### config.mk
export PLATFORM = asap7
export DESIGN_NAME = arith_seq_ip
export DESIGN_NICKNAME = d
export VERILOG_FILES = /design/src/rtl/arith_seq_ip.sv
export SDC_FILE = /design/constraint.sdc
export NUM_CORES = 1
export LEC_CHECK = 0
export BUFFER_PORTS_ARGS = -buffer_cell BUFx2_ASAP7_75t_R
export CORE_MARGIN = 1.2
export CORE_UTILIZATION = 30
export CORNER = WC
export DETAILED_ROUTE_END_ITERATION = 12
export GPL_TIMING_DRIVEN = 0
export PLACE_DENSITY = 0.58
export SYNTH_ARGS = -nofsm -noshare
export SYNTH_HDL_FRONTEND = slang
export SYNTH_SLANG_ARGS = --single-unit
### constraint.sdc
# times in ps, capacitances in fF
create_clock -name clk -period 690 [get_ports clk]
set_input_delay 103.5 -clock clk [delete_from_list [all_inputs] [get_ports clk]]
set_output_delay 103.5 -clock clk [all_outputs]
set_load 2 [all_outputs]
### src/rtl/arith_seq_ip.sv
// arith_seq_ip
//   Sequential arithmetic unit on W-bit unsigned operands behind a
//   valid/ready handshake. ADD and SUB complete in one cycle. MUL uses an
//   iterative shift-add datapath, and DIV uses an iterative restoring
//   datapath. Each iterative operation spends W cycles in CALC.
//
// Ports
//   clk, rst         clock and synchronous active-high reset
//   in_valid/ready   operation handshake; A, B, M are latched on accept
//   A, B             W-bit unsigned operands
//   M                mode: 00 ADD, 01 SUB (|A-B|), 10 MUL, 11 DIV
//   out_valid/ready  result handshake; S, Cout, Sr are held until taken
//   S                2W-bit result (DIV: {remainder, quotient})
//   Cout             ADD carry-out
//   Sr               [0] S==0, [1] A<B, [2] divide-by-zero
//
// Build option
//   ARITH_IP_SAT_EN  when defined, an ADD that overflows W bits saturates
//                    to all-ones (zero-extended) with Cout=1.
module arith_seq_ip #(
    parameter int W  = 4,
    parameter int CW = $clog2(W + 1)
) (
    input  logic           clk,
    input  logic           rst,
    input  logic           in_valid,
    output logic           in_ready,
    input  logic [W-1:0]   A,
    input  logic [W-1:0]   B,
    input  logic [1:0]     M,
    output logic           out_valid,
    input  logic           out_ready,
    output logic [2*W-1:0] S,
    output logic           Cout,
    output logic [2:0]     Sr
);

    typedef enum logic [1:0] {IDLE, CALC, DONE} state_t;

    state_t          state;
    logic [CW-1:0]   cnt;
    logic            div_r;     // iterative op is DIV (else MUL)
    logic            lt_r;      // A<B captured at accept
    logic [W-1:0]    b_r;
    logic [2*W-1:0]  mcand_r;   // multiplicand, shifted left each step
    logic [W-1:0]    mplier_r;  // multiplier, shifted right each step
    logic [2*W-1:0]  acc_r;
    logic [W-1:0]    rem_r;
    logic [W-1:0]    quo_r;     // dividend shifts out as quotient shifts in

    // Returns {cout, low W+1 bits of S}.
    function automatic logic [W+1:0] add_op(input logic [W-1:0] a, input logic [W-1:0] b);
        logic [W:0] sum;
        sum = {1'b0, a} + {1'b0, b};
`ifdef ARITH_IP_SAT_EN
        if (sum[W]) return {1'b1, 1'b0, {W{1'b1}}};
`endif
        return {sum[W], sum};
    endfunction

    function automatic logic [W-1:0] abs_diff(input logic [W-1:0] a, input logic [W-1:0] b);
        return (a >= b) ? (a - b) : (b - a);
    endfunction

    function automatic logic [2:0] status(input logic [2*W-1:0] s, input logic lt, input logic dz);
        return {dz, lt, (s == '0)};
    endfunction

    logic [W+1:0]   add_nx;
    logic [2*W-1:0] add_s;
    logic [2*W-1:0] sub_s;
    logic [2*W-1:0] dz_s;
    logic [2*W-1:0] mul_acc_nx;
    logic [W:0]     div_sh;
    logic           div_ge;
    logic [W-1:0]   div_rem_nx;
    logic [W-1:0]   div_quo_nx;
    logic [2*W-1:0] calc_s;

    always_comb begin
        add_nx     = add_op(A, B);
        add_s      = {{(W-1){1'b0}}, add_nx[W:0]};
        sub_s      = {{W{1'b0}}, abs_diff(A, B)};
        dz_s       = {A, {W{1'b1}}};
        mul_acc_nx = acc_r + (mplier_r[0] ? mcand_r : '0);
        // Restoring step: shift next dividend bit into the partial remainder
        // and subtract the divisor only if it fits.
        div_sh     = {rem_r, quo_r[W-1]};
        div_ge     = (div_sh >= {1'b0, b_r});
        div_rem_nx = div_ge ? (div_sh[W-1:0] - b_r) : div_sh[W-1:0];
        div_quo_nx = {quo_r[W-2:0], div_ge};
        calc_s     = div_r ? {div_rem_nx, div_quo_nx} : mul_acc_nx;
    end

    always_ff @(posedge clk) begin
        if (rst) begin
            state     <= IDLE;
            in_ready  <= 1'b1;
            out_valid <= 1'b0;
            S         <= '0;
            Cout      <= 1'b0;
            Sr        <= '0;
            cnt       <= '0;
        end else begin
            case (state)
                IDLE: begin
                    if (in_valid) begin
                        b_r      <= B;
                        div_r    <= M[0];
                        lt_r     <= (A < B);
                        cnt      <= '0;
                        mcand_r  <= {{W{1'b0}}, A};
                        mplier_r <= B;
                        acc_r    <= '0;
                        rem_r    <= '0;
                        quo_r    <= A;
                        in_ready <= 1'b0;
                        case (M)
                            2'b00: begin
                                S         <= add_s;
                                Cout      <= add_nx[W+1];
                                Sr        <= status(add_s, (A < B), 1'b0);
                                out_valid <= 1'b1;
                                state     <= DONE;
                            end
                            2'b01: begin
                                S         <= sub_s;
                                Cout      <= 1'b0;
                                Sr        <= status(sub_s, (A < B), 1'b0);
                                out_valid <= 1'b1;
                                state     <= DONE;
                            end
                            default: begin
                                if (M[0] && (B == '0)) begin
                                    // Divide by zero short-circuits the iteration.
                                    S         <= dz_s;
                                    Cout      <= 1'b0;
                                    Sr        <= status(dz_s, (A < B), 1'b1);
                                    out_valid <= 1'b1;
                                    state     <= DONE;
                                end else begin
                                    state <= CALC;
                                end
                            end
                        endcase
                    end
                end
                CALC: begin
                    cnt <= cnt + CW'(1);
                    if (div_r) begin
                        rem_r <= div_rem_nx;
                        quo_r <= div_quo_nx;
                    end else begin
                        acc_r    <= mul_acc_nx;
                        mcand_r  <= mcand_r << 1;
                        mplier_r <= mplier_r >> 1;
                    end
                    // Final iteration result is captured straight into S.
                    if (cnt == CW'(W - 1)) begin
                        S         <= calc_s;
                        Cout      <= 1'b0;
                        Sr        <= status(calc_s, lt_r, 1'b0);
                        out_valid <= 1'b1;
                        state     <= DONE;
                    end
                end
                DONE: begin
                    if (out_ready) begin
                        out_valid <= 1'b0;
                        in_ready  <= 1'b1;
                        state     <= IDLE;
                    end
                end
                default: begin
                    state <= IDLE;
                end
            endcase
        end
    end

endmodule

### asap7_excerpts/config.mk
# Excerpt of asap7/config.mk
# A value set with ?= is a default, which the design's own settings replace.
export DONT_USE_CELLS          = *x1p*_ASAP7* *xp*_ASAP7*
export DONT_USE_CELLS          += SDF* ICG*
export PLACE_DENSITY ?= 0.60
export MIN_ROUTING_LAYER       ?= M2
export MIN_CLK_ROUTING_LAYER   ?= M4
export MAX_ROUTING_LAYER       ?= M7
### asap7_excerpts/tech.lef
# Excerpt of asap7/lef/asap7_tech_1x_201209.lef
LAYER M2
  TYPE ROUTING ;
  DIRECTION HORIZONTAL ;
  WIDTH 0.018 ;
  PITCH 0.045 0.036 ;
END M2
LAYER M3
  TYPE ROUTING ;
  DIRECTION VERTICAL ;
  PITCH 0.036 ;
  WIDTH 0.018 ;
END M3
LAYER M4
  TYPE ROUTING ;
  DIRECTION HORIZONTAL ;
  PITCH 0.048 ;
  WIDTH 0.024 ;
END M4
LAYER M5
  TYPE ROUTING ;
  DIRECTION VERTICAL ;
  PITCH 0.048 ;
  WIDTH 0.024 ;
END M5
LAYER M6
  TYPE ROUTING ;
  DIRECTION HORIZONTAL ;
  PITCH 0.064 ;
  WIDTH 0.032 ;
END M6
LAYER M7
  TYPE ROUTING ;
  DIRECTION VERTICAL ;
  PITCH 0.064 ;
  WIDTH 0.032 ;
  TYPE ROUTING ;
  DIRECTION VERTICAL ;
END M7
# Excerpt of asap7/lef/asap7sc7p5t_28_R_1x_220121a.lef
SITE asap7sc7p5t
  CLASS CORE ;
  SIZE 0.054 BY 0.270 ;
END asap7sc7p5t
### asap7_excerpts/setRC.tcl
# Excerpt of asap7/setRC.tcl
# kohm/um and fF/um, for estimates until the routed wires are extracted.
set_layer_rc -layer M2 -resistance 4.62311E-02 -capacitance 1.84542E-01
set_layer_rc -layer M3 -resistance 3.63251E-02 -capacitance 1.53955E-01
set_layer_rc -layer M4 -resistance 2.03083E-02 -capacitance 1.89434E-01
set_layer_rc -layer M5 -resistance 1.93005E-02 -capacitance 1.71593E-01
set_layer_rc -layer M6 -resistance 1.18619E-02 -capacitance 1.76146E-01
set_layer_rc -layer M7 -resistance 1.25311E-02 -capacitance 1.47030E-01
set_wire_rc -signal -resistance 3.23151E-02 -capacitance 1.73323E-01
set_wire_rc -clock -resistance 5.13971E-02 -capacitance 1.44549E-01
### asap7_excerpts/cells.lib
/* Excerpt of the cell library that the flow read, with its values unchanged. Cells: for some kinds
   of gate, the type with the most instances after synthesis of the first run. It also covers part
   of the worst setup path after layout of the first run. Delay tables are given for some arcs of
   that path, cut to the rows and columns near its slews and loads. Of an arc's conditions, only
   those that set its delay on the path are kept. The other tables are samples, cut to their first
   index points. Units and nominal conditions, the same in each file, are given once. Everything
   else is left out. */
/* asap7/lib/NLDM/asap7sc7p5t_AO_RVT_SS_nldm_211120.lib.gz */
library (asap7sc7p5t_AO_RVT_SS_nldm_211120) {
  delay_model : table_lookup;
  capacitive_load_unit (1,ff);
  leakage_power_unit : "1pW";
  time_unit : "1ps";
  voltage_unit : "1V";
  nom_temperature : 100;
  nom_voltage : 0.63;
  operating_conditions (PVT_0P63V_100C) {
    process : 1;
    temperature : 100;
    voltage : 0.63;
  }
  lu_table_template (delay_template_7x7_x1) {
    variable_1 : input_net_transition;
    variable_2 : total_output_net_capacitance;
  }
  power_lut_template (power_template_7x7_x1) {
    variable_1 : input_transition_time;
    variable_2 : total_output_net_capacitance;
  }
  cell (AO21x1_ASAP7_75t_R) {
    area : 0.08748;
    leakage_power () {
      value : 1595.57;
    }
    pin (Y) {
      direction : output;
      function : "(A1 * A2) + (B)";
      max_capacitance : 46.08;
      internal_power () {
        related_pin : "B";
        when : "(!A1 * !A2)";
        rise_power (power_template_7x7_x1) {
          index_1 ("5, 10, 20");
          index_2 ("0.72, 1.44");
          values ( \
            "0.0825674, 0.085276", \
            "0.0801757, 0.0829891", \
            "0.0757783, 0.0782676" \
          );
        }
      }
    }
    pin (A1) {
      direction : input;
      capacitance : 0.514506;
    }
    pin (A2) {
      direction : input;
      capacitance : 0.528252;
    }
    pin (B) {
      direction : input;
      capacitance : 0.529141;
    }
  }
  cell (AO221x1_ASAP7_75t_R) {
    area : 0.1458;
    pin (Y) {
      direction : output;
      function : "(A1 * A2) + (B1 * B2) + (C)";
      max_capacitance : 46.08;
      timing () {
        related_pin : "B2";
        timing_sense : positive_unate;
        timing_type : combinational;
        when : "(A1 * !A2 * B1 * !C)";
        cell_fall (delay_template_7x7_x1) {
          index_1 ("20, 40, 80, 160");
          index_2 ("0.72, 1.44");
          values ( \
            "45.54, 51.0851", \
            "51.1972, 56.6679", \
            "60.9836, 66.6007", \
            "74.1044, 80.0071" \
          );
        }
      }
    }
    pin (A1) {
      direction : input;
      capacitance : 0.437155;
    }
    pin (A2) {
      direction : input;
      capacitance : 0.404668;
    }
    pin (B1) {
      direction : input;
      capacitance : 0.483656;
    }
    pin (B2) {
      direction : input;
      capacitance : 0.451061;
    }
    pin (C) {
      direction : input;
      capacitance : 0.447895;
    }
  }
}
/* asap7/lib/NLDM/asap7sc7p5t_INVBUF_RVT_SS_nldm_220122.lib.gz */
library (asap7sc7p5t_INVBUF_RVT_SS_nldm_211120) {
  cell (INVx1_ASAP7_75t_R) {
    area : 0.04374;
    leakage_power () {
      value : 707.158;
    }
    pin (Y) {
      direction : output;
      function : "!A";
      max_capacitance : 46.08;
    }
    pin (A) {
      direction : input;
      capacitance : 0.578766;
    }
  }
}
/* asap7/lib/NLDM/asap7sc7p5t_OA_RVT_SS_nldm_211120.lib.gz */
library (asap7sc7p5t_OA_RVT_SS_nldm_211120) {
  lu_table_template (delay_template_7x7_x1) {
    variable_1 : input_net_transition;
    variable_2 : total_output_net_capacitance;
  }
  cell (OA21x2_ASAP7_75t_R) {
    area : 0.10206;
    pin (Y) {
      direction : output;
      function : "(A1 * B) + (A2 * B)";
      max_capacitance : 92.16;
      timing () {
        related_pin : "B";
        timing_sense : positive_unate;
        timing_type : combinational;
        when : "(A1 * !A2)";
        cell_rise (delay_template_7x7_x1) {
          index_1 ("20, 40, 80");
          index_2 ("1.44, 2.88");
          values ( \
            "35.238, 41.0318", \
            "40.1875, 45.9779", \
            "48.4416, 54.4008" \
          );
        }
      }
    }
    pin (A1) {
      direction : input;
      capacitance : 0.513005;
    }
    pin (A2) {
      direction : input;
      capacitance : 0.542924;
    }
    pin (B) {
      direction : input;
      capacitance : 0.531608;
    }
  }
}
/* asap7/lib/NLDM/asap7sc7p5t_SEQ_RVT_SS_nldm_220123.lib */
library (asap7sc7p5t_SEQ_RVT_SS_nldm_220123) {
  lu_table_template (delay_template_7x7) {
    variable_1 : input_net_transition;
    variable_2 : total_output_net_capacitance;
  }
  power_lut_template (passive_power_template_7x1) {
    variable_1 : input_transition_time;
  }
  cell (DFFHQNx1_ASAP7_75t_R) {
    area : 0.2916;
    leakage_power () {
      value : 3148.24;
    }
    pin (QN) {
      direction : output;
      function : "IQN";
      max_capacitance : 46.08;
      timing () {
        related_pin : "CLK";
        timing_sense : non_unate;
        timing_type : rising_edge;
        cell_fall (delay_template_7x7) {
          index_1 ("20, 40, 80");
          index_2 ("1.44, 2.88");
          values ( \
            "82.6789, 95.7604", \
            "89.5065, 102.591", \
            "100.137, 113.216" \
          );
        }
      }
    }
    pin (CLK) {
      direction : input;
      capacitance : 0.446638;
      internal_power () {
        when : "(!D * !QN)";
        fall_power (passive_power_template_7x1) {
          index_1 ("5, 10, 20");
          values ( \
            "0.451302, 0.449199, 0.445102" \
          );
        }
      }
    }
    pin (D) {
      direction : input;
      capacitance : 0.524726;
    }
    ff (IQN,IQNN) {
      clocked_on : "CLK";
      next_state : "!D";
    }
  }
}
/* asap7/lib/NLDM/asap7sc7p5t_SIMPLE_RVT_SS_nldm_211120.lib.gz */
library (asap7sc7p5t_SIMPLE_RVT_SS_nldm_211120) {
  lu_table_template (delay_template_7x7_x1) {
    variable_1 : input_net_transition;
    variable_2 : total_output_net_capacitance;
  }
  cell (AND5x1_ASAP7_75t_R) {
    area : 0.11664;
    pin (Y) {
      direction : output;
      function : "(A * B * C * D * E)";
      max_capacitance : 368.64;
      timing () {
        related_pin : "C";
        timing_sense : positive_unate;
        timing_type : combinational;
        cell_rise (delay_template_7x7_x1) {
          index_1 ("10, 20, 40");
          index_2 ("5.76, 11.52, 23.04");
          values ( \
            "90.6882, 128.454, 202.376", \
            "92.8636, 130.635, 204.557", \
            "96.7842, 134.551, 208.469" \
          );
        }
      }
    }
    pin (A) {
      direction : input;
      capacitance : 0.481024;
    }
    pin (B) {
      direction : input;
      capacitance : 0.433086;
    }
    pin (C) {
      direction : input;
      capacitance : 0.431762;
    }
    pin (D) {
      direction : input;
      capacitance : 0.431474;
    }
    pin (E) {
      direction : input;
      capacitance : 0.469494;
    }
  }
  cell (FAx1_ASAP7_75t_R) {
    area : 0.20412;
    pin (CON) {
      direction : output;
      function : "(!A * !B) + (!A * !CI) + (!B * !CI)";
      max_capacitance : 46.08;
      timing () {
        related_pin : "CI";
        timing_sense : negative_unate;
        timing_type : combinational;
        when : "(A * !B)";
        cell_fall (delay_template_7x7_x1) {
          index_1 ("80, 160");
          index_2 ("1.44, 2.88");
          values ( \
            "50.4605, 65.0699", \
            "67.4817, 86.9333" \
          );
        }
      }
    }
    pin (SN) {
      direction : output;
      function : "(A * B * !CI) + (A * !B * CI) + (!A * B * CI) + (!A * !B * !CI)";
      max_capacitance : 46.08;
    }
    pin (A) {
      direction : input;
      capacitance : 1.68142;
    }
    pin (B) {
      direction : input;
      capacitance : 1.83977;
    }
    pin (CI) {
      direction : input;
      capacitance : 1.3961;
    }
  }
  cell (NAND2x1_ASAP7_75t_R) {
    area : 0.08748;
    pin (Y) {
      direction : output;
      function : "(!A) + (!B)";
      max_capacitance : 46.08;
      timing () {
        related_pin : "B";
        timing_sense : negative_unate;
        timing_type : combinational;
        cell_rise (delay_template_7x7_x1) {
          index_1 ("20, 40");
          index_2 ("0.72, 1.44, 2.88");
          values ( \
            "17.548, 22.3197, 31.8669", \
            "23.1055, 29.3877, 39.2225" \
          );
        }
      }
    }
    pin (A) {
      direction : input;
      capacitance : 0.924899;
    }
    pin (B) {
      direction : input;
      capacitance : 0.924444;
    }
  }
  cell (XNOR2x2_ASAP7_75t_R) {
    area : 0.16038;
    pin (Y) {
      direction : output;
      function : "(A * B) + (!A * !B)";
      max_capacitance : 92.16;
      timing () {
        related_pin : "A";
        timing_sense : positive_unate;
        timing_type : combinational;
        when : "B";
        cell_fall (delay_template_7x7_x1) {
          index_1 ("10, 20");
          index_2 ("1.44, 2.88");
          values ( \
            "42.1062, 47.6863", \
            "44.5678, 50.1728" \
          );
        }
      }
    }
    pin (A) {
      direction : input;
      capacitance : 0.902191;
    }
    pin (B) {
      direction : input;
      capacitance : 0.858791;
    }
  }
}
After elaboration in Yosys (flattened, before gate mapping) --
Cells that the tools add are included. Widths: inputs -> output; s select.
Word-level totals: bits in registers 53, input port bits 14, output and inout bits 14, logic and storage cells 107
Cells by class: add/subtract/negate cells 6, $lt $le $gt $ge 3, eq/ne operators 11, muxes and demuxes 51, bitwise gates (word level) 1, reduce and logical (&&, ||, !) cells 20
Operator list (count):
- $mux 8 | 9
- $pmux 8 s2 | 4
- $logic_not 8->1 | 4
- $mux 4 | 8
- $pmux 4 s2 | 3
- $pmux 3 s2 | 3
- $mux 3 | 4
- $reduce_and 4->1 | 3
- $sub 4x4->4 | 3
- $mux 1 | 10
- $mux 2 | 5
- $ne 2x2->1 const B | 5
- $reduce_and 3->1 | 3
- $add 8x8->8 | 1
- $pmux 1 s2 | 3
- $pmux 2 s3 | 1
- $add 4x4->5 | 1
- $ge 5x4->1 | 1
- $reduce_and 5->1 | 1
- $eq 2x1->1 const B | 2
- $ge 4x4->1 | 1
- $logic_not 2->1 | 2
- $logic_not 4->1 | 1
- $lt 4x4->1 | 1
- 12 further kinds | 13

Logic depth before layout (Yosys ltp) --
Gate-level depths: netlist of the first run.
word-level depth 6, gate-level depth with buffers 14, depth with buffers taken out 11

Worst setup path after synthesis of the first run --
OpenSTA, ideal clock, no wires.
kind reg-to-reg, from register mplier_r[0], to register Sr[0], setup time 28.1 ps, arrival 659.2 ps, data required time 661.9 ps, slack 2.8 ps, cell stages (with the launch flop) 14, buffers on the path 2, period minus slack after synthesis 687.2 ps, path through DFFHQNx1 BUFx2 OR3x1 BUFx2 FAx1 FAx1 AO221x1 OA22x2 AND2x2 XNOR2x2 NAND2x1 OA21x2 AND5x1 AO21x2
On the way: cells in the longest elaborated chain, start to end 6
RTL lines:
- start: declaration | line 46 | logic [W-1:0] mplier_r;
- start signal: assignment | line 156 | mplier_r <= mplier_r >> 1;
- $mux 8 | line 85 | mul_acc_nx = acc_r + (mplier_r[0] ? mcand_r : '0);
- $add 8x8->8 | line 85
- $mux 8 | line 92 | calc_s = div_r ? {div_rem_nx, div_quo_nx} : mul_acc_nx;
- $logic_not 8->1 | line 66 | return {dz, lt, (s == '0)};
- $mux 3 | line 159 | if (cnt == CW'(W - 1)) begin
- $pmux 3 s2 | line 105 | case (state)
- end signal: assignment | line 122 | Sr <= status(add_s, (A < B), 1'b0);
- end signal: assignment | line 129 | Sr <= status(sub_s, (A < B), 1'b0);
- end signal: assignment | line 162 | Sr <= status(calc_s, lt_r, 1'b0);
- end: declaration | line 35 | output logic [2:0] Sr
Every way passes these cells. The select of a mux whose other input is x is not followed. A chain may end at the register's enable or synchronous reset.

Worst setup path in the final report of the first run --
from register acc_r[0], to register Sr[0]
On the way: cells in the longest elaborated chain, start to end 5
RTL lines:
- start: declaration | line 47 | logic [2*W-1:0] acc_r;
- start signal: assignment | line 154 | acc_r <= mul_acc_nx;
- $add 8x8->8 | line 85
- $mux 8 | line 92
- $logic_not 8->1 | line 66
- $mux 3 | line 159
- $pmux 3 s2 | line 105
Every way passes these cells. The select of a mux whose other input is x is not followed.

Use of the excerpt's cells after synthesis of the first run --
Instances and area:
- DFFHQNx1 | count 53, area of all instances 15.455 µm²
- INVx1 | count 50, area of all instances 2.187 µm²
- AO21x1 | count 31, area of all instances 2.712 µm²
- OA21x2 | count 15, area of all instances 1.531 µm²
- NAND2x1 | count 15, area of all instances 1.312 µm²
- XNOR2x2 | count 14, area of all instances 2.245 µm²
- FAx1 | count 8, area of all instances 1.633 µm²
- AO221x1 | count 6, area of all instances 0.875 µm²
- AND5x1 | count 2, area of all instances 0.233 µm²
- other types (30) | count 200, area of all instances 21.272 µm²
- all cells | count 394, area of all instances 49.455 µm²

Slew, load and delay along the final worst setup path of the first run --
Loads are pin plus wire capacitance. Wire resistance can move a delay away from a plain table lookup.
Start of the path: kind reg-to-reg, launch clock arrival 88.6 ps
Arcs:
- DFFHQNx1 | arc CLK to QN, edges rise to fall, wire delay to the input 0.0 ps, input slew 46.8 ps, load capacitance 2.39 fF, arc delay 99.9 ps
- OR3x1 | arc C to Y, edges fall to fall, wire delay to the input 0.2 ps, input slew 50.7 ps, load capacitance 0.55 fF, arc delay 50.2 ps
- BUFx2 | arc A to Y, edges fall to fall, wire delay to the input 0.0 ps, input slew 17.4 ps, load capacitance 2.51 fF, arc delay 35.4 ps
- FAx1 | arc CI to CON, edges fall to rise, wire delay to the input 0.1 ps, input slew 20.3 ps, load capacitance 2.31 fF, arc delay 52.9 ps
- FAx1 | arc CI to CON, edges rise to fall, wire delay to the input 0.3 ps, input slew 98.4 ps, load capacitance 2.54 fF, arc delay 66.4 ps
- AO221x1 | arc B2 to Y, edges fall to fall, wire delay to the input 0.1 ps, input slew 79.4 ps, load capacitance 0.62 fF, arc delay 60.0 ps
- OA22x2 | arc A2 to Y, edges fall to fall, wire delay to the input 0.0 ps, input slew 19.1 ps, load capacitance 2.09 fF, arc delay 43.9 ps
- AND2x2 | arc B to Y, edges fall to fall, wire delay to the input 0.2 ps, input slew 22.3 ps, load capacitance 0.98 fF, arc delay 33.0 ps
- XNOR2x2 | arc A to Y, edges fall to fall, wire delay to the input 0.1 ps, input slew 13.3 ps, load capacitance 2.00 fF, arc delay 44.9 ps
- NAND2x1 | arc B to Y, edges fall to rise, wire delay to the input 0.5 ps, input slew 22.1 ps, load capacitance 0.59 fF, arc delay 17.2 ps
- OA21x2 | arc B to Y, edges rise to rise, wire delay to the input 0.0 ps, input slew 29.5 ps, load capacitance 2.29 fF, arc delay 40.8 ps
- AND5x1 | arc C to Y, edges rise to rise, wire delay to the input 0.5 ps, input slew 26.6 ps, load capacitance 0.56 fF, arc delay 60.1 ps
- AO21x2 | arc A2 to Y, edges rise to rise, wire delay to the input 0.0 ps, input slew 23.4 ps, load capacitance 0.59 fF, arc delay 31.8 ps
End of the path: arrival 727.3 ps, data required time 759.1 ps, slack 31.8 ps

==> flow_summary.json, run 1 <==
{
  "status": "finished, final reports clean",
  "vias": 3612,
  "dr.pass1.iters": 4,
  "finalSetupViolCount": 0,
  "drtIter0Drc": 65,
  "wl_um": 1040,
  "synth_cells": 394,
  "comb_power_share_pct": 40.1,
  "whs_path_depth": 2,
  "maxSlewViolCount": 0,
  "crit_path_start_kind": "flop",
  "cts_buffers": 5,
  "io_buffers": 26,
  "grt_use_total_pct": 5.63,
  "power_switching_mw": 0.0845,
  "fin_area_um2": 55.3,
  "ff2ff_setup_slack_ps": 32,
  "drcViolationCount": 0,
  "overflow": 0,
  "min-delay-start": "B[0]",
  "synth_top_cell_by_area": "DFFHQNx1",
  "synth_compound_area_share_pct": 30.1,
  "dp_hpwl_um": 821,
  "clk_pin_slew_ps": 47,
  "finalWorstSetupSlack_ps": 31.8,
  "fin_total_pwr_mw": 0.238,
  "fin_crit_sh_pct": 95.4,
  "finalNetCount": 454,
  "criticalPathCategory": "reg -> reg",
  "cts.path.max_buffers": 2,
  "ant_nets": 0,
  "r2r_cells": 12,
  "hold_buffers": 0,
  "worst_slew_margin_rel_pct": 50.0,
  "initial_core_util_pct": 31.2,
  "min_period_ps": 658,
  "grt_pass1_vias": 3294,
  "ys_top_cells_by_area": "DFFHQNx1 (31%), AO21x1 (5.5%), OA211x2 (5.4%)",
  "post_synth_instance_area_um2": 49.5,
  "peakVddDrop_v": 0.00116,
  "cts_tree": "built",
  "dp_slack_ps": -51.6,
  "crit_path_end_kind": "flop",
  "ys_seq_area_share_pct": 31.3,
  "cts.sinks": 53,
  "synth_seq_cells": 53,
  "p_leak_nw": 629,
  "rsz0062_at_grt": "no",
  "syn_nets": 416,
  "hold_path_class": "in -> reg",
  "synthSimpleGateAreaFrac_pct": 20.0,
  "ys_warn_count": 1,
  "synth_comb_area_leader": "compound AO/OA/AOI/OAI gates",
  "rows": 46,
  "dpl_cell_area_um2": 54.0,
  "grt_pass1_wl_um": 1660,
  "avgSynthCellArea_um2": 0.126,
  "yosysUniqueCellTypes": 39,
  "holdPathEnd": "b_r[0]",
  "dieWidth_um": 15.2,
  "areaGrowthSynthToFinish_pct": 11.9,
  "r2r_end": "Sr[0]",
  "htreeDepth": 2,
  "regArea_um2": 15.5,
  "grt_max_degree": 18,
  "io_pins": 28,
  "finalClockSkew_ps": 6.59,
  "cp.required_ps": 759,
  "hold_viol": 0,
  "coreArea_um2": 158,
  "internal_power_mw": 0.153,
  "synth_xor_area_share_pct": 5.51,
  "drive_gt1_share_pct": 35.6,
  "nFillCells": 766,
  "r2r-start": "acc_r[0]",
  "ys_dominant_reg_cell": "DFFHQNx1",
  "dieArea_um2": 232,
  "power_frac_seq_pct": 42.7,
  "die_y_um": 15.2,
  "clk_latency_ps": 89,
  "multiInputGateArea_um2": 29.5,
  "gp_congestion": 0.555,
  "arrival_ps": 727,
  "clock.fmax_mhz": 1520,
  "synth_fa_ha_area_share_pct": 4.10,
  "pwr-share-clk_pct": 17.2,
  "wl_per_cell_um": 1.97,
  "n_antenna_cell": 0,
  "synth_top_cell_area_share_pct": 31.3,
  "fin_tns_setup_ps": 0,
  "worstPathMaxFanout": 4,
  "clockRootBuffer": "BUFx4",
  "worstMarginPinSlew_ps": 160,
  "async_reset_ff_share_pct": 0,
  "post-synth-top-count-cell": "DFFHQNx1",
  "power_per_cell_area_mw_per_mm2": 4300,
  "post-route-util_pct": 34.9,
  "vias_per_cell": 6.88,
  "p_sw_share_pct": 35.5,
  "max_cap_viol_count": 0,
  "synth_common_cells": "DFFHQNx1 (53), INVx1 (50), AO21x1 (31), BUFx2 (25), OA211x2 (23)"
}
## layer usage
| layer | wire length (um) | track usage (%) | vias up |
|---|---|---|---|
| M3 | 487 | 10.7 | 144 |
| M7 | 0 | 0 | - |
| M2 | 449 | 13.4 | 2018 |
| M5 | 24 | 1.57 | 0 |
| M1 | - | - | 1426 |
| M6 | 0 | 0 | 0 |
| M4 | 73 | 1.68 | 24 |
## sequential cells by signal, indices dropped and copies added, names as in the netlist
name       cells
Cout           1
S              8
mplier_r       4
lt_r           1
cnt            3
acc_r          8
in_ready       1
state          2
rem_r          4
out_valid      1
Sr             3
b_r            4
mcand_r        8
div_r          1
quo_r          4
## power by group through the flow
stage | logic [mW] | clock network [mW] | registers, mW
finish | 0.0955 | 0.0408 | 0.102
global route | 0.101 | 0.0440 | 0.103
CTS | 0.0960 | 0.0417 | 0.102
detailed placement | 0.0936 | 0 | 0.105
global placement | 0.0930 | 0 | 0.105
floorplan | 0.0796 | 0 | 0.104
## placed cells by master (no fill, tap or decap), types with 6 or more instances in the layout
master	n
BUFx2	56
OAI21x1	6
AND2x2	16
AO221x1	6
FAx1	8
AND3x1	14
NAND2x1	15
OR3x1	21
OA211x2	23
OR2x2	6
OAI22x1	15
INVx1	50
XNOR2x2	14
DFFHQNx1	53
NOR2x1	18
OA21x2	15
AOI21x1	15
AO21x1	31
## logic make-up (layout without fill, tap and decap cells)
kind of cell / after synthesis / after routing
buf+inv: 80 / 119
flops: 53 / 53
xor+xnor: 17 / 17
fa+ha+maj: 11 / 11
simple gates: 105 / 105
compound gates: 128 / 128
## cell type report
class / instances / area share (%)
timing repair buffer: 32 / 4.22
sequential: 53 / 27.9
buffer: 26 / 3.64
clock buffer: 6 / 1.29
inverter: 53 / 4.30
multi-input combinational: 261 / 53.4
tap: 92 / 4.85
clock inverter: 2 / 0.369
## stage by stage
step	std cells	hold slack, ps
floorplan	394	75.1
detailed placement	512	78.4
finish	525	53.3
CTS	523	50.7
global placement	512	77.5
global route	525	47.5
## critical path, stage by stage, from the launching register on
cell and delay, ps:
DFFHQNx1 100, OR3x1 50, BUFx2 35, FAx1 53, FAx1 66, AO221x1 60
OA22x2 44, AND2x2 33, XNOR2x2 45, NAND2x1 17, OA21x2 41, AND5x1 60
AO21x2 32
## how the worst max path moves through the flow
stage / endpoint / slack [ps] / from
2_1_floorplan: Sr[0] / 3 / mplier_r[0]
3_3_place_gp: S[7] / -47 / mplier_r[0]
3_5_place_dp: S[7] / -52 / mplier_r[0]
4_1_cts: Sr[0] / 1 / mplier_r[0]
5_1_grt: Sr[0] / 4 / acc_r[0]
6_report: Sr[0] / 32 / acc_r[0]
## timing repair
item | CTS | global route
gates resized for setup | 3 | 0
setup buffers | 3 | 3
hold endpoints to repair | 0 | 0
pin swaps | 3 | 4
setup endpoints to repair | 4 | 4
Note: power is estimated with default switching activity, not from simulation.
==> inputs of run 2 (changes only) <==
Settings changed: BUFFER_PORTS_ARGS -buffer_cell BUFx2_ASAP7_75t_R to -buffer_cell BUFx3_ASAP7_75t_R, CELL_PAD_IN_SITES_DETAIL_PLACEMENT set to 0, CELL_PAD_IN_SITES_GLOBAL_PLACEMENT set to 1, CORE_UTILIZATION 30 to 40, PLACE_DENSITY 0.58 to 0.82.
==> run 2 against run 1 <==
Final cell count shrank 2.5%. Fmax is essentially flat. Utilization grew 11 points. Sequential share of layout area grew 0.10 points. Hold slack lost 3.4 ps. Count of clock-buffer cells in the layout is the same. Die area shrank 21%. Setup slack is essentially flat. Global-route usage grew 1.2 points. Critical endpoint unchanged. Largest cell class unchanged.
==> flow_summary.json, run 2 (synthesis results as in run 1) <==
{
  "hold_path_class": "in -> reg",
  "fin_area_um2": 55.1,
  "dp_hpwl_um": 785,
  "finalClockSkew_ps": 6.27,
  "m4_length_um": 88,
  "arrival_ps": 731,
  "cp.required_ps": 762,
  "drt-m2-wl_um": 421,
  "htreeDepth": 2,
  "dieArea_um2": 183,
  "gp_congestion": 0.572,
  "drcViolationCount": 0,
  "finalSetupViolCount": 0,
  "grt_max_degree": 17,
  "layout_commonest_cell": "DFFHQNx1",
  "areaGrowthSynthToFinish_pct": 11.4,
  "clock.fmax_mhz": 1520,
  "n_antenna_cell": 0,
  "clk_pin_slew_ps": 45,
  "vias_per_cell": 7.17,
  "dieWidth_um": 13.5,
  "p_leak_nw": 640,
  "vias": 3670,
  "maxSlewViolCount": 0,
  "coreArea_um2": 120,
  "hold_buffers": 0,
  "largestRegisters": "S: 8 flops, acc_r: 8 flops, mcand_r: 8 flops",
  "rsz0062_at_grt": "no",
  "fin_total_pwr_mw": 0.234,
  "rows": 40,
  "grt_pass1_vias": 3331,
  "final_cell_mix": "DFFHQNx1 (53), INVx1 (50), AO21x1 (31), BUFx2 (30), BUFx3 (26)",
  "grt_pass1_wl_um": 1630,
  "hold-worst-slack_ps": 49.9,
  "initial_core_util_pct": 41.4,
  "wl_m3_um": 466,
  "io_buffers": 26,
  "peakVddDrop_v": 0.00219,
  "dr.pass1.iters": 4,
  "clockRootBuffer": "BUFx4",
  "crit_path_end_kind": "flop",
  "worstPathMaxFanout": 4,
  "fin_crit_sh_pct": 95.4,
  "min_period_ps": 658,
  "cts_tree": "built",
  "drtIter0Drc": 86,
  "power_per_cell_area_mw_per_mm2": 4250,
  "wl_um": 1000,
  "worstMarginPinSlew_ps": 163,
  "crit_path_start_kind": "flop",
  "ant_nets": 0,
  "overflow": 0,
  "max_cap_viol_count": 0,
  "status": "finished, final reports clean",
  "die_y_um": 13.5,
  "wl_per_cell_um": 1.96,
  "io_pins": 28,
  "cts.sinks": 53,
  "hold_viol": 0,
  "finalNetCount": 453,
  "cts_buffers": 5,
  "criticalPathCategory": "reg -> reg",
  "cts.path.max_buffers": 2,
  "nFillCells": 639,
  "clk_latency_ps": 87,
  "drive_gt1_share_pct": 35.4,
  "worst_slew_margin_rel_pct": 49.2,
  "dpl_cell_area_um2": 54.1,
  "grt_use_total_pct": 6.84
}
[run 2: final timing paths]
path	start	endpoint	cells after the start	slack, ps
worst max-delay path	acc_r[0]	Sr[0]	12	32
worst max register to register	acc_r[0]	Sr[0]	12	32
worst min-delay path	B[0]	b_r[0]	2	50
worst min register to register	mplier_r[1]	mplier_r[1]	1	78
[run 2: cell type report]
type	instances	area [um2]	share of cell area [%]
Sequential cell	53	15.5	28.0
Tap cell	80	2.33	4.23
Multi-Input combinational cell	261	29.5	53.6
Clock buffer	6	0.583	1.06
Timing Repair Buffer	31	2.64	4.79
Clock inverter	2	0.175	0.317
Inverter	53	2.38	4.31
Buffer	26	2.01	3.65
[run 2: worst max-delay path, stage by stage (launching register included)]
cell and delay [ps]:
DFFHQNx1 104, OR3x1 51, BUFx2 35, FAx1 52, FAx1 68, AO221x1 61, OA22x2 43, AND2x2 32
XNOR2x2 45, NAND2x1 18, OA21x2 42, AND5x1 60, AO21x2 32
[run 2: what timing repair did]
item / in CTS / in global routing
gates resized for setup: 3 / 0
cloned: 0 / 0
setup endpoints to repair: 4 / 4
hold endpoints to repair: 0 / 0
setup buffers: 3 / 2
pin swaps: 3 / 5
[run 2: power by group]
group	switching (mW)	internal, mW	total, mW
Sequential	0.0113	0.0902	0.102
Combinational	0.0489	0.0470	0.0964
Clock	0.0235	0.0127	0.0363
Total	0.0838	0.150	0.234
[run 2: layer usage]
metal  up-vias  track usage, %  share of wire [%]
M3         181            12.9                 47
M5           0            1.76                2.4
M4          24            1.57                8.8
M6           0               0                  0
M2        2040            17.1                 42
M1        1425               -                  -
M7           -               0                  0
[run 2: through the flow]
stage,util (%),setup slack (ps),instances,setup TNS (ps)
global placement,45.2,-45.7,500,-151
detailed placement,45.2,-47.5,500,-151
global route,46.1,5.90,512,0
finish,46.1,31.8,512,0
CTS,46.1,1.45,511,0
floorplan,-,2.76,394,0
